==> config.mk <==
export PLATFORM = ihp-sg13g2
export DESIGN_NAME = reg_wb_arb
export DESIGN_NICKNAME = d
export VERILOG_FILES = /design/src/rtl/reg_wb_arb.sv
export SDC_FILE = /design/constraint.sdc
export NUM_CORES = 1
export LEC_CHECK = 0
export ABC_AREA = 1
export BUFFER_PORTS_ARGS = -buffer_cell sg13g2_buf_4
export CORE_AREA = 20 20 149 152
export CTS_BUF_LIST = sg13g2_buf_16
export DETAILED_ROUTE_END_ITERATION = 8
export DIE_AREA = 0 0 169 172
export PLACE_DENSITY_LB_ADDON = 0.12
export SLEW_MARGIN = 30
export SYNTH_ARGS = -nofsm -noshare
export SYNTH_HDL_FRONTEND = slang
export SYNTH_SLANG_ARGS = --single-unit
==> constraint.sdc <==
create_clock -name clk -period 3.1 [get_ports clk]
set_clock_uncertainty 0.2 [all_clocks]
set_input_delay 0 -clock clk [delete_from_list [all_inputs] [get_ports clk]]
set_output_delay 0 -clock clk [all_outputs]
set_load 0.01 [all_outputs]
==> src/rtl/reg_wb_arb.sv <==
// Write-back arbiter for the register file write port.
// Merges ALU results with FIFO-buffered load returns; also reports pending writes for hazard checks.
module reg_wb_arb #(
  parameter int PW     = 4,
  parameter int DW     = 8,
  parameter int DEPTH  = 4,
  parameter int STARVE = 3
) (
  input  logic                     clk,
  input  logic                     rst_n,
  input  logic                     alu_valid,
  output logic                     alu_ready,
  input  logic [PW:0]              alu_addr,
  input  logic [DW-1:0]            alu_data,
  input  logic                     ld_valid,
  output logic                     ld_ready,
  input  logic [PW:0]              ld_addr,
  input  logic [DW-1:0]            ld_data,
  input  logic [PW:0]              hz_addr,
  output logic                     hz_hit,
  output logic                     wr_en,
  output logic [PW:0]              wr_addr,
  output logic [DW-1:0]            dat_in,
  output logic [$clog2(DEPTH):0]   count,
  output logic                     order_err,
  output logic                     addr_err
);

  localparam int AW = PW + 1;
  localparam int IW = $clog2(DEPTH);
  localparam int CW = IW + 1;
  localparam int SW = $clog2(STARVE + 1);
  localparam logic [AW-1:0] MAX_ADDR = AW'(2 ** PW);

  logic [AW-1:0]    mem_addr [DEPTH];
  logic [DW-1:0]    mem_data [DEPTH];
  logic [DEPTH-1:0] mem_vld;
  logic [IW-1:0]    rd_ptr;
  logic [IW-1:0]    wr_ptr;
  logic [SW-1:0]    starve_cnt;
  logic             armed;

  logic             empty;
  logic             full;
  logic             force_pop;
  logic             alu_acc;
  logic             pop;
  logic             push;
  logic             grant;
  logic             addr_ok;
  logic             order_hit;
  logic [AW-1:0]    grant_addr;
  logic [DW-1:0]    grant_data;

  assign empty     = (count == '0);
  assign full      = (count == CW'(DEPTH));
  assign force_pop = !empty && (starve_cnt == SW'(STARVE));

  // armed stays low for the first cycle after reset release so no write issues on that edge
  assign alu_ready = !rst_n || (armed && !force_pop);
  assign ld_ready  = !full;

  assign alu_acc   = alu_valid && armed && !force_pop;
  assign pop       = armed && !empty && (force_pop || !alu_valid);
  assign push      = ld_valid && !full;
  assign grant     = alu_acc || pop;

  assign grant_addr = alu_acc ? alu_addr : mem_addr[rd_ptr];
  assign grant_data = alu_acc ? alu_data : mem_data[rd_ptr];
  assign addr_ok    = (grant_addr <= MAX_ADDR);

  always_comb begin
    order_hit = 1'b0;
    hz_hit    = wr_en && (wr_addr == hz_addr);
    for (int i = 0; i < DEPTH; i++) begin
      if (mem_vld[i] && (mem_addr[i] == alu_addr)) order_hit = 1'b1;
      if (mem_vld[i] && (mem_addr[i] == hz_addr))  hz_hit    = 1'b1;
    end
  end

  always_ff @(posedge clk or negedge rst_n) begin
    if (!rst_n) begin
      armed <= 1'b0;
    end else begin
      armed <= 1'b1;
    end
  end

  always_ff @(posedge clk or negedge rst_n) begin
    if (!rst_n) begin
      rd_ptr  <= '0;
      wr_ptr  <= '0;
      count   <= '0;
      mem_vld <= '0;
      for (int i = 0; i < DEPTH; i++) begin
        mem_addr[i] <= '0;
        mem_data[i] <= '0;
      end
    end else begin
      if (pop) begin
        mem_vld[rd_ptr] <= 1'b0;
        rd_ptr          <= rd_ptr + IW'(1);
      end
      if (push) begin
        mem_vld[wr_ptr]  <= 1'b1;
        mem_addr[wr_ptr] <= ld_addr;
        mem_data[wr_ptr] <= ld_data;
        wr_ptr           <= wr_ptr + IW'(1);
      end
      case ({push, pop})
        2'b10:   count <= count + CW'(1);
        2'b01:   count <= count - CW'(1);
        default: count <= count;
      endcase
    end
  end

  // Age of the FIFO head while the ALU keeps winning; saturates at the force threshold
  always_ff @(posedge clk or negedge rst_n) begin
    if (!rst_n) begin
      starve_cnt <= '0;
    end else if (empty || pop) begin
      starve_cnt <= '0;
    end else if (starve_cnt != SW'(STARVE)) begin
      starve_cnt <= starve_cnt + SW'(1);
    end
  end

  // Out-of-range writes are consumed but never reach the register file
  always_ff @(posedge clk or negedge rst_n) begin
    if (!rst_n) begin
      wr_en   <= 1'b0;
      wr_addr <= '0;
      dat_in  <= '0;
    end else if (grant && addr_ok) begin
      wr_en   <= 1'b1;
      wr_addr <= grant_addr;
      dat_in  <= grant_data;
    end else begin
      wr_en   <= 1'b0;
    end
  end

  always_ff @(posedge clk or negedge rst_n) begin
    if (!rst_n) begin
      order_err <= 1'b0;
      addr_err  <= 1'b0;
    end else begin
      if (alu_acc && order_hit) order_err <= 1'b1;
      if (grant && !addr_ok)    addr_err  <= 1'b1;
    end
  end

endmodule

After elaboration in Yosys (flattened, before gate mapping)
Index checks and enable logic that the tools add are counted.
{ "word_totals": {"register_bits": 82, "input_bits": 35, "wordCells": 118} }
{ "classes": {"n_addsub": 5, "magnitude_cmp": 8, "n_eq_ne": 14, "mux": 32, "bitwise_logic": 5, "n_reduce_logical": 35} }
{ "ops": {"columns": ["cell", "n"], "rows": [
  ["equality test 5 bit", 9],
  ["bitwise mux 32 bit", 1],
  ["two-way mux 8 bit", 4],
  ["logical AND 1 bit", 22],
  ["bitwise mux 20 bit", 1],
  ["two-way mux 5 bit", 4],
  ["binary-select mux 8 bit (select 2 bit)", 1],
  ["demux 8 bit (select 2 bit)", 1],
  ["two-way mux 1 bit", 11],
  ["binary-select mux 5 bit (select 2 bit)", 1],
  ["demux 5 bit (select 2 bit)", 1],
  ["two-way mux 4 bit", 2],
  ["adder 2 x 1 -> 2 bit, second input constant", 3],
  ["greater-or-equal comparator 3 bit, second input constant", 2],
  ["logical NOT 1 bit", 6],
  ["less-than comparator 2 x 3 -> 1 bit, second input constant", 2],
  ["NOT 2 -> 3 bit", 2],
  ["one-hot mux 3 bit (2 select lines)", 1],
  ["<= comparator 5 bit, second input constant", 1],
  ["AND 4 bit", 1],
  ["demux 1 bit (select 2 bit)", 2],
  ["equality test 2 bit, second input constant", 2],
  ["greater-or-equal comparator 2 x 1 -> 1 bit, second input constant", 2],
  ["logical OR 1 bit", 4],
  ["11 further kinds", 13]
]} }

Longest topological paths before layout
Gate-level depths: netlist (run 1).
{ "logic_depth": {"word_depth": 9, "ltp_mapped": 15} }

Least setup slack after synthesis (run 1)
Ideal clock, no wire load.
{ "synth_timing": {"kind": "register to register", "start": "register count[0]", "end": "register wr_addr[1]", "arrival_time_ns": 1.143, "required_ns": 2.782, "path_slack_ns": 1.639, "stages_incl_launch_ff": 15, "path_cell_list": "dfrbpq_1 nor2_2 nand2_2 nand2_2 nand3_1 buf_4 nand2_2 nand2_2 nor2_2 nand2_2 nand2_2 nand2_2 buf_8 nand2_2 nand2_2"} }
{ "synth_via": {"elab_chain_cells": 8, "elab_cells_between_ends": 12} }
{ "synth_rtl": {"columns": ["element", "line_no", "text"], "rows": [
  ["from (decl)", "24", "output logic [$clog2(DEPTH):0] count,"],
  ["from (signal assigned)", "111", "2'b10: count <= count + CW'(1);"],
  ["from (signal assigned)", "112", "2'b01: count <= count - CW'(1);"],
  ["from (signal assigned)", "113", "default: count <= count;"],
  ["logical NOT 3 bit *", "55", "assign empty = (count == '0);"],
  ["logical NOT 1 bit *", "57, 64", null],
  ["logical AND 1 bit", "57", "assign force_pop = !empty && (starve_cnt == SW'(STARVE));"],
  ["logical NOT 1 bit", "63", "assign alu_acc = alu_valid && armed && !force_pop;"],
  ["logical AND 1 bit", "63", null],
  ["two-way mux 5 bit", "68", "assign grant_addr = alu_acc ? alu_addr : mem_addr[rd_ptr];"],
  ["<= comparator 5 bit", "70", "assign addr_ok = (grant_addr <= MAX_ADDR);"],
  ["logical AND 1 bit", "135", "end else if (grant && addr_ok) begin"],
  ["to (signal assigned)", "137", "wr_addr <= grant_addr;"],
  ["to (decl)", "22", "output logic [PW:0] wr_addr,"]
]} }
Mark *: on every way between the ends. The rest lies on a longest branch, timed or not.
A chain may end at the register's enable or synchronous reset.

Final worst setup path (run 1)
{ "layout_timing": {"start": "register count[0]", "end": "register dat_in[1]"} }
{ "layout_via": {"elab_chain_cells": 8, "elab_cells_between_ends": 13} }
{ "layout_rtl": {"columns": ["element", "line_no", "text"], "rows": [
  ["logical NOT 3 bit *", "55", null],
  ["logical NOT 1 bit *", "57, 64", null],
  ["logical AND 1 bit", "57", null],
  ["logical NOT 1 bit", "63", null],
  ["logical AND 1 bit", "63", null],
  ["two-way mux 5 bit", "68", null],
  ["<= comparator 5 bit", "70", null],
  ["logical AND 1 bit", "135", null],
  ["to (signal assigned)", "138", "dat_in <= grant_data;"],
  ["to (decl)", "23", "output logic [DW-1:0] dat_in,"]
]} }
Marks and branches as above.

==> results of run 1 <==
where the power goes:
part	total, mW	internal [mW]	switching [mW]
clock network	1.16	0.804	0.354
logic	1.31	0.573	0.735
registers	2.33	2.08	0.256
total	4.80	3.45	1.35
registers in the layout, summed over array words and instances, names as in the netlist:
signal	cells
mem_addr	20
mem_vld	4
count	3
wr_addr	5
wr_ptr	2
order_err	1
armed	1
mem_data	32
rd_ptr	2
addr_err	1
wr_en	1
dat_in	8
starve_cnt	2
path summary, 6_finish.rpt:
check	from	to	slack (ns)	depth (start not counted)
worst max-delay path	count[0]	dat_in[1]	1.08	13
worst min-delay path	addr_err	addr_err	0.08	1
worst max register to register	count[0]	dat_in[1]	1.08	13
worst min register to register	addr_err	addr_err	0.08	1
max in group asynchronous	rst_n	wr_ptr[1]	1.67	6
min in group asynchronous	rst_n	mem_data[20]	0.16	2
kinds of logic after synthesis:
kind of cell | after synthesis | synth area share, %
compound gates | 117 | 14.7
xor+xnor | 26 | 4.77
other cells | 1 | 0.0917
flops | 82 | 50.7
simple gates | 217 | 23.2
buf+inv | 75 | 6.46
critical path, cell delays in order (launching register included):
cell	delay [ns]
dfrbpq_1	0.21
nor2_2	0.11
nand2_2	0.11
nand2_2	0.10
nand3_1	0.36
nand2_2	0.08
nand2_2	0.08
nor2_2	0.07
nand2_2	0.06
nand2_2	0.07
nand2_2	0.14
buf_1	0.20
nand2_1	0.06
nand2_1	0.05
area by class of cell:
| type | instances | area share, % |
|---|---|---|
| Tie cell | 1 | 0.0721 |
| Sequential cell | 82 | 39.9 |
| Inverter | 47 | 2.59 |
| Multi-Input combinational cell | 360 | 33.6 |
| Timing Repair Buffer | 122 | 15.4 |
| Clock buffer | 17 | 7.66 |
| Clock inverter | 14 | 0.757 |
synthesized netlist by cell type (all sizes together) (4+ instances only):
library cell | count | area [µm²]
a21oi | 16 | 151
nor2b | 6 | 54.4
xnor2 | 15 | 218
a22oi | 24 | 260
o21ai | 64 | 581
a21o | 8 | 102
xor2 | 11 | 160
a221oi | 5 | 72.6
nand2 | 132 | 1080
nor3 | 4 | 36.3
inv | 47 | 261
nand2b | 4 | 36.3
buf | 28 | 250
nor2 | 31 | 236
nand4 | 14 | 152
dfrbpq | 82 | 4020
nand3 | 20 | 181
through the flow:
| step | power, mW | std cells | area (µm²) | hold slack, ns | setup slack, ns |
|---|---|---|---|---|---|
| after floorplan | 3.18 | 518 | 7920 | -0.156 | 1.64 |
| after global placement | 3.59 | 583 | 8750 | 0.00627 | 1.14 |
| after detailed placement | 3.62 | 583 | 8750 | 0.00912 | 1.06 |
| after CTS | 4.82 | 643 | 10100 | 0.0845 | 1.07 |
| after global routing | 5.07 | 643 | 10100 | 0.0924 | 0.910 |
| final | 4.80 | 643 | 10100 | 0.0811 | 1.08 |
per-layer routing:
layer   global-route usage, %  up-vias  routed length, µm
Metal5                      0        -                  0
Metal4                      0        0                540
Metal3                   13.2       75               7860
Metal2                   19.9     1817               8170
Metal1                      -     2026                  -
placed cells by master (no fill, tap or decap):
cell,count
inv_1,58
dlygate4sd3_1,29
a221oi_1,5
o21ai_1,64
and2_1,1
dfrbpq_1,82
a21oi_1,15
inv_2,3
buf_1,37
a22oi_1,24
nor2b_1,6
xor2_1,11
nand2b_1,4
tiehi,1
buf_16,17
a21o_1,8
nand4_1,14
buf_4,56
xnor2_1,15
or2_1,1
nor2_2,3
nor4_1,3
nand2_1,99
nor2_1,28
and3_1,1
nand3_1,20
nor3_1,4
nand2_2,33
a21oi_2,1
==> flow_metrics.py, run 1 <==
metrics = {
    "synthesis": {
        "ys_ff_latch": 82,
        "synthCells": 518,
        "syn_area_per_cell_um2": 15.3,
        "yosysWarnings": 1,
        "syn_nets": 553,
        "synth_cell_types": 29,
        "ys_seq_area_share_pct": 50.7,
        "synth_ff_type": "dfrbpq_1",
        "syn_area_um2": 7920,
    },
    "floorplan": {
        "io_pins": 57,
        "n_tap_cell": 0,
        "die_x_um": 169,
        "coreArea_um2": 16500,
        "die_h_um": 172,
        "rows": 34,
        "start_util_pct": 47.9,
        "die-area_um2": 29100,
    },
    "drt": {
        "final_antenna_net_count": 0,
        "routed_via_density": 6.09,
        "detailroute.via_count": 3918,
        "drt-total-wl_um": 16600,
        "drt-initial-drc-count": 218,
        "drt_first_pass_iters": 4,
        "wl_per_cell_um": 25.8,
        "drc": 0,
    },
    "final_layout": {
        "diodes": 0,
        "fillers": 855,
        "regArea_um2": 4020,
        "final_nets": 666,
        "area_growth_pct": 27.2,
        "finish.utilization_pct": 60.9,
        "drive_gt1_share_pct": 17.6,
        "multi_input_area_um2": 3380,
    },
    "sta": {
        "timing.fmax_ghz": 0.495,
        "drv_fanout": 1,
        "report.final.slew_viol_count": 0,
        "finalCriticalPeriod_ns": 2.02,
        "tightest_slew_ns": 0.410,
        "finalHoldViolations": 0,
        "fin_crit_sh_pct": 65.2,
        "relSlewSlack_pct": 83.7,
        "setup_viol": 0,
        "rsz0062_at_grt": "no",
        "setup_tns_ns": 0,
    },
    "clock_tree": {
        "htree_levels": 4,
        "clock_path_buffers": 2,
        "cts_sinks": 82,
        "cts_resized": 0,
        "cts-root-buf": "buf_16",
        "cts_setup_buffers": 0,
        "insertion_delay_ns": 0.21,
        "clkTransAtPathRegs_ns": 0.02,
        "cts_made_buffers": 17,
        "hold_buffers": 29,
        "cts_tree": "built",
    },
    "critical_path": {
        "critPathRequiredTime_ns": 3.00,
        "critPathArrivalTime_ns": 1.92,
        "worstSetupPathType": "reg2reg",
        "crit_fanout": 8,
        "start_kind": "flip-flop",
        "endpoint_kind": "flip-flop",
    },
    "global_routing": {
        "grt_max_degree": 17,
        "grt_pass1_wl_um": 26400,
        "grt_usage_pct": 8.06,
        "antenna_found_initial": 0,
        "gr-total-overflow": 0,
        "grt_pass1_vias": 4084,
    },
    "pwr": {
        "ir_worst_vdd_mv": 6.50,
        "power_density_nw_per_um2": 477,
        "p_leak_nw": 480,
    },
    "run": {
        "drv_cap": 0,
    },
    "hold_path": {
        "min_path_type": "reg2reg",
    },
    "place": {
        "dp_hpwl_um": 12700,
        "gp_congestion": 0.523,
        "port_buffers": 56,
    },
    "run_status": {
        "failed_checks": "fanout limit",
        "status": "finished with violations",
    },
}
(Power assumes the default switching activity.)
==> run 2, diff against run 1 <==
ABC_AREA = 0   (was 1)
CORE_AREA = 20 20 148 151   (was 20 20 149 152)
DIE_AREA = 0 0 168 171   (was 0 0 169 172)
clock period = 2.1 ns   (was 3.1 ns; I/O delays follow)
==> run 2 against run 1 <==
Compared with the run above:
- synthesized area down 0.71%
- hold slack better by 0.0070 ns
- setup slack worse by 0.77 ns
- the flow still finishes with violations (fanout limit)
- via count down 25%
- first-iteration DRC count down 17%
==> flow_metrics.py, run 2 <==
metrics = {
    "critical_path": {
        "critPathRequiredTime_ns": 1.99,
        "critPathArrivalTime_ns": 1.68,
        "endpoint_kind": "flip-flop",
        "worstSetupPathType": "reg2reg",
        "crit_slowest_cell": "mux4_1",
        "start_kind": "flip-flop",
        "crit_fanout": 8,
        "crit_chain": "mux4_1 -> nor4_2 -> a221oi_1 -> nor3_2 -> buf_8 -> mux2_1",
        "slowest_delay_ns": 0.31,
        "reg2reg_setup_slack_ns": 0.31,
    },
    "sta": {
        "rsz0062_at_grt": "no",
        "report.final.slew_viol_count": 0,
        "timing.fmax_ghz": 0.560,
        "fin_crit_sh_pct": 85.0,
        "drv_fanout": 1,
        "setup_viol": 0,
        "setup_tns_ns": 0,
        "setup_ws_ns": 0.314,
        "finalCriticalPeriod_ns": 1.79,
        "tightest_slew_ns": 0.504,
        "relSlewSlack_pct": 79.9,
        "holdWs_ns": 0.0881,
        "finalHoldViolations": 0,
    },
    "global_routing": {
        "grt_usage_pct": 7.11,
        "gr-max-usage-layer": "Metal2",
        "metal3_usage_pct": 11.3,
        "grt_max_degree": 17,
        "use_metal4_pct": 0,
        "grt_pass1_vias": 3173,
        "gr-total-overflow": 0,
        "antenna_found_initial": 0,
        "use_metal2_pct": 17.9,
        "grt_pass1_wl_um": 22400,
    },
    "drt": {
        "final_antenna_net_count": 0,
        "wl_per_cell_um": 31.1,
        "drc": 0,
        "drt-total-wl_um": 14400,
        "routed_via_density": 6.30,
        "detailroute.via_count": 2923,
        "drt-initial-drc-count": 181,
        "drt_first_pass_iters": 4,
    },
    "final_layout": {
        "final_common_cell": "dfrbpq_1",
        "final_nets": 487,
        "largest_register_ffs": 32,
        "final_cell_mix": "dfrbpq_1, mux2_1, buf_4",
        "reg.largest.list": "mem_data x32, mem_addr x20, dat_in x8",
        "drive_gt1_share_pct": 17.7,
        "top_register": "mem_data",
        "diodes": 0,
        "finish.utilization_pct": 62.4,
        "stdcell_area_um2": 9930,
        "area_growth_pct": 26.4,
    },
    "synthesis": {
        "synth.area.top_cells": "dfrbpq_1, mux2_1, xor2_1, mux4_1, xnor2_1",
        "syn_area_per_cell_um2": 22.9,
        "synth_top_area_share_pct": 51.1,
        "syn_area_um2": 7860,
        "ys_ff_latch": 82,
        "syn_nets": 378,
        "synth_top_cells_by_count": "dfrbpq_1, mux2_1, xor2_1, buf_1, xnor2_1",
        "synth_ff_type": "dfrbpq_1",
        "synthCells": 343,
        "synth_cell_types": 32,
        "synth_most_common_cell": "dfrbpq_1",
        "ys_seq_area_share_pct": 51.1,
        "synth_top_area_cell": "dfrbpq_1",
        "yosysWarnings": 1,
    },
    "place": {
        "pre_cts_slack_ns": 0.322,
        "port_buffers": 56,
        "placed_area_um2": 8600,
        "gp_congestion": 0.509,
        "dp_hpwl_um": 11000,
    },
    "hold_path": {
        "min_path_type": "reg2reg",
    },
    "run_status": {
        "status": "finished with violations",
        "failed_checks": "fanout limit",
    },
    "clock_tree": {
        "cts_made_buffers": 17,
        "insertion_delay_ns": 0.21,
        "cts_sinks": 82,
        "clkTransAtPathRegs_ns": 0.02,
        "cts_tree": "built",
        "cts_resized": 0,
        "htree_levels": 4,
        "hold_buffers": 30,
        "cts_setup_buffers": 0,
        "cts-root-buf": "buf_16",
        "clock_path_buffers": 2,
    },
    "floorplan": {
        "die_h_um": 171,
        "coreArea_um2": 15900,
        "die_x_um": 168,
        "n_tap_cell": 0,
        "io_pins": 57,
        "die-area_um2": 28700,
        "start_util_pct": 49.4,
        "rows": 33,
    },
    "pwr": {
        "power_density_nw_per_um2": 761,
        "p_leak_nw": 468,
        "ir_worst_vdd_mv": 5.91,
    },
    "run": {
        "drv_cap": 0,
    },
}
-- run 2: power by group --
group / internal (mW) / total [mW] / switching [mW]
Clock: 1.19 / 1.71 / 0.519
Combinational: 1.42 / 2.19 / 0.770
Sequential: 3.18 / 3.66 / 0.484
-- run 2: final timing paths --
path,startpoint,end,cells past startpoint
min,order_err,order_err,1
max in group asynchronous,rst_n,mem_vld[2],5
max reg2reg,rd_ptr[0],dat_in[4],6
min reg2reg,order_err,order_err,1
max,rd_ptr[0],dat_in[4],6
min in group asynchronous,rst_n,mem_data[29],2
-- run 2: layout make-up --
class	count	area, µm²
sequential	82	4020
tie	1	7.26
inverter	8	43.5
timing repair buffer	117	1550
multi-input combinational	225	3470
fill	741	5990
clock inverter	14	76.2
clock buffer	17	771
-- run 2: logic make-up (layout without fill, tap and decap cells) --
logic type                Yosys count  in the layout  share of synthesized area (%)
AOI/OAI and AO/OA                  22             22                           3.07
xor gates and xnor gates           52             52                           9.60
buffers and inverters              35            156                           4.68
DFF                                82             82                           51.1
muxes                              92             92                           24.3
other                               1              1                         0.0923
and+or+nand+nor                    59             59                           7.18
-- run 2: through the flow --
step | instances | total power [mW]
5_1_grt | 464 | 7.89
4_1_cts | 464 | 7.60
6_report | 464 | 7.56
3_5_place_dp | 403 | 5.83
3_3_place_gp | 403 | 5.80
2_1_floorplan | 343 | 5.23
-- run 2: worst max-delay path: cells and delay by family, from the launching register on --
kind                   cells  cell delay (ns)
AO/OA/AOI/OAI              1             0.08
AND/OR/NAND/NOR            2             0.44
multiplexers               2             0.47
buffers and inverters      1             0.17
flip-flops                 1             0.30
-- run 2: per-layer routing --
layer / part of all wire [%] / routed length (µm) / up-vias
Metal1: - / - / 1521
Metal2: 54 / 7740 / 1376
Metal3: 46 / 6580 / 26
Metal4: 0.82 / 118 / 0
Metal5: 0 / 0 / -
==> run 3, diff against run 2 <==
CELL_PAD_IN_SITES_DETAIL_PLACEMENT = 2   (was not set)
CELL_PAD_IN_SITES_GLOBAL_PLACEMENT = 2   (was not set)
CORE_AREA = 20 20 158 161   (was 20 20 148 151)
DIE_AREA = 0 0 178 181   (was 0 0 168 171)
==> run 3 against run 2 <==
Compared with the run above:
- the run still ends with fanout limit unresolved
- global-route usage fell by 0.059 points
- via count is 0.96% higher
- sequential power hardly changed
- non-clock buffer count did not move
- combinational power up 3%
- critical path depth up 1
- final area about the same
- critical endpoint is now wr_addr[4]
==> flow_metrics.py, run 3 (synthesized netlist as in run 2, its figures left out) <==
metrics = {
    "critical_path": {
        "critPathLaunch": "count[2]",
        "crit_slowest_cell": "dlygate4sd3_1",
        "start_kind": "flip-flop",
        "critPathArrivalTime_ns": 1.80,
        "r2r-start": "count[2]",
        "crit_fanout": 8,
        "endpoint_kind": "flip-flop",
        "critPathRequiredTime_ns": 2.00,
        "slowest_delay_ns": 0.39,
        "worstSetupPathType": "reg2reg",
        "crit_chain": "or3_1 -> a21oi_2 -> nand2_1 -> buf_1 -> nand2_1 -> a221oi_1 -> dlygate4sd3_1",
        "crit_path_frequent_cell": "nand2_1",
    },
    "global_routing": {
        "grt_max_degree": 17,
        "antenna_found_initial": 0,
        "grt_pass1_vias": 3369,
        "grt_pass1_wl_um": 25300,
        "grt_usage_pct": 7.05,
        "gr-total-overflow": 0,
    },
    "clock_tree": {
        "cts_made_buffers": 17,
        "cts_tree": "built",
        "cts_setup_buffers": 0,
        "clock_path_buffers": 2,
        "htree_levels": 4,
        "cts_sinks": 82,
        "clkTransAtPathRegs_ns": 0.02,
        "insertion_delay_ns": 0.21,
        "cts-root-buf": "buf_16",
    },
    "sta": {
        "fin_crit_sh_pct": 90.9,
        "setup_tns_ns": 0,
        "rsz0062_at_grt": "no",
        "holdWs_ns": 0.0837,
        "report.final.slew_viol_count": 0,
        "finalCriticalPeriod_ns": 1.91,
        "relSlewSlack_pct": 78.0,
        "setup_viol": 0,
        "tightest_slew_ns": 0.551,
        "finalHoldViolations": 0,
        "timing.fmax_ghz": 0.524,
        "drv_fanout": 1,
    },
    "run_status": {
        "status": "finished with violations",
        "failed_checks": "fanout limit",
    },
    "final_layout": {
        "largest_register_ffs": 32,
        "final_cell_mix": "dfrbpq_1, mux2_1, buf_4",
        "drive_gt1_share_pct": 17.9,
        "reg.largest.list": "mem_data x32, mem_addr x20, dat_in x8",
        "diodes": 0,
        "top_register": "mem_data",
        "final_nets": 487,
        "final_common_cell": "dfrbpq_1",
        "area_growth_pct": 26.4,
    },
    "hold_path": {
        "worstHoldStart": "addr_err",
        "min_path_type": "reg2reg",
    },
    "pwr": {
        "p_leak_nw": 629,
        "total_power_mw": 7.66,
        "ir_worst_vdd_mv": 10.7,
        "power_density_nw_per_um2": 771,
    },
    "floorplan": {
        "io_pins": 57,
        "coreArea_um2": 18700,
        "rows": 36,
        "die_h_um": 181,
        "die-area_um2": 32200,
        "n_tap_cell": 0,
        "start_util_pct": 41.9,
        "die_x_um": 178,
    },
    "drt": {
        "detailroute.via_count": 2951,
        "routed_via_density": 6.36,
        "drc": 0,
        "drt-initial-drc-count": 86,
        "drt_first_pass_iters": 4,
        "drt-total-wl_um": 16500,
        "wl_per_cell_um": 35.6,
        "final_antenna_net_count": 0,
    },
    "place": {
        "gp_congestion": 0.496,
        "port_buffers": 56,
        "dp_hpwl_um": 12400,
    },
    "run": {
        "drv_cap": 0,
    },
}
run 3: per-stage QoR:
step	cells	worst slack (ns)	util (%)	cell area, µm²
5_1_grt	464	0.0545	53.0	9940
3_3_place_gp	403	0.388	45.9	8600
2_1_floorplan	343	0.551	-	7860
6_report	464	0.191	53.0	9940
4_1_cts	464	0.161	53.0	9940
3_5_place_dp	403	0.348	45.9	8600
run 3: report_power, final:
| part | switching, mW | internal, mW | total (mW) |
|---|---|---|---|
| logic | 0.843 | 1.42 | 2.26 |
| registers | 0.489 | 3.18 | 3.67 |
| clock network | 0.540 | 1.19 | 1.73 |
run 3: cell type report:
type	instances	area, µm²
Fill cell	1057	8810
Sequential cell	82	4020
Multi-Input combinational cell	225	3470
Timing Repair Buffer	117	1550
Clock buffer	17	771
Clock inverter	14	76.2
Inverter	8	43.5
Tie cell	1	7.26
run 3: worst max-delay path, delay by kind of cell (launching register included):
kind | cells | cell delay [ns]
compound gates | 2 | 0.21
buf+inv | 2 | 0.58
flops | 1 | 0.24
simple gates | 3 | 0.56
run 3: final timing paths:
path                           endpoint  slack (ns)  cells after the start
setup / recovery             wr_addr[4]        0.19                      7
max in group asynchronous     rd_ptr[0]        0.89                      5
hold reg to reg                addr_err        0.08                      1
hold / removal                 addr_err        0.08                      1
setup reg to reg             wr_addr[4]        0.19                      7
min in group asynchronous  mem_data[19]        0.34                      3
run 3: timing repair:
| action | CTS | global route |
|---|---|---|
| hold buffers | 30 | 0 |
| hold endpoints to repair | 81 | 0 |
| resized for setup | 0 | 0 |
run 3: metal layers:
| layer | up-vias | wire length, µm | GRT usage, % |
|---|---|---|---|
| Metal4 | 0 | 155 | 0 |
| Metal3 | 21 | 7410 | 11.1 |
| Metal2 | 1403 | 8960 | 17.8 |
| Metal5 | - | 0 | 0 |
| Metal1 | 1527 | - | - |
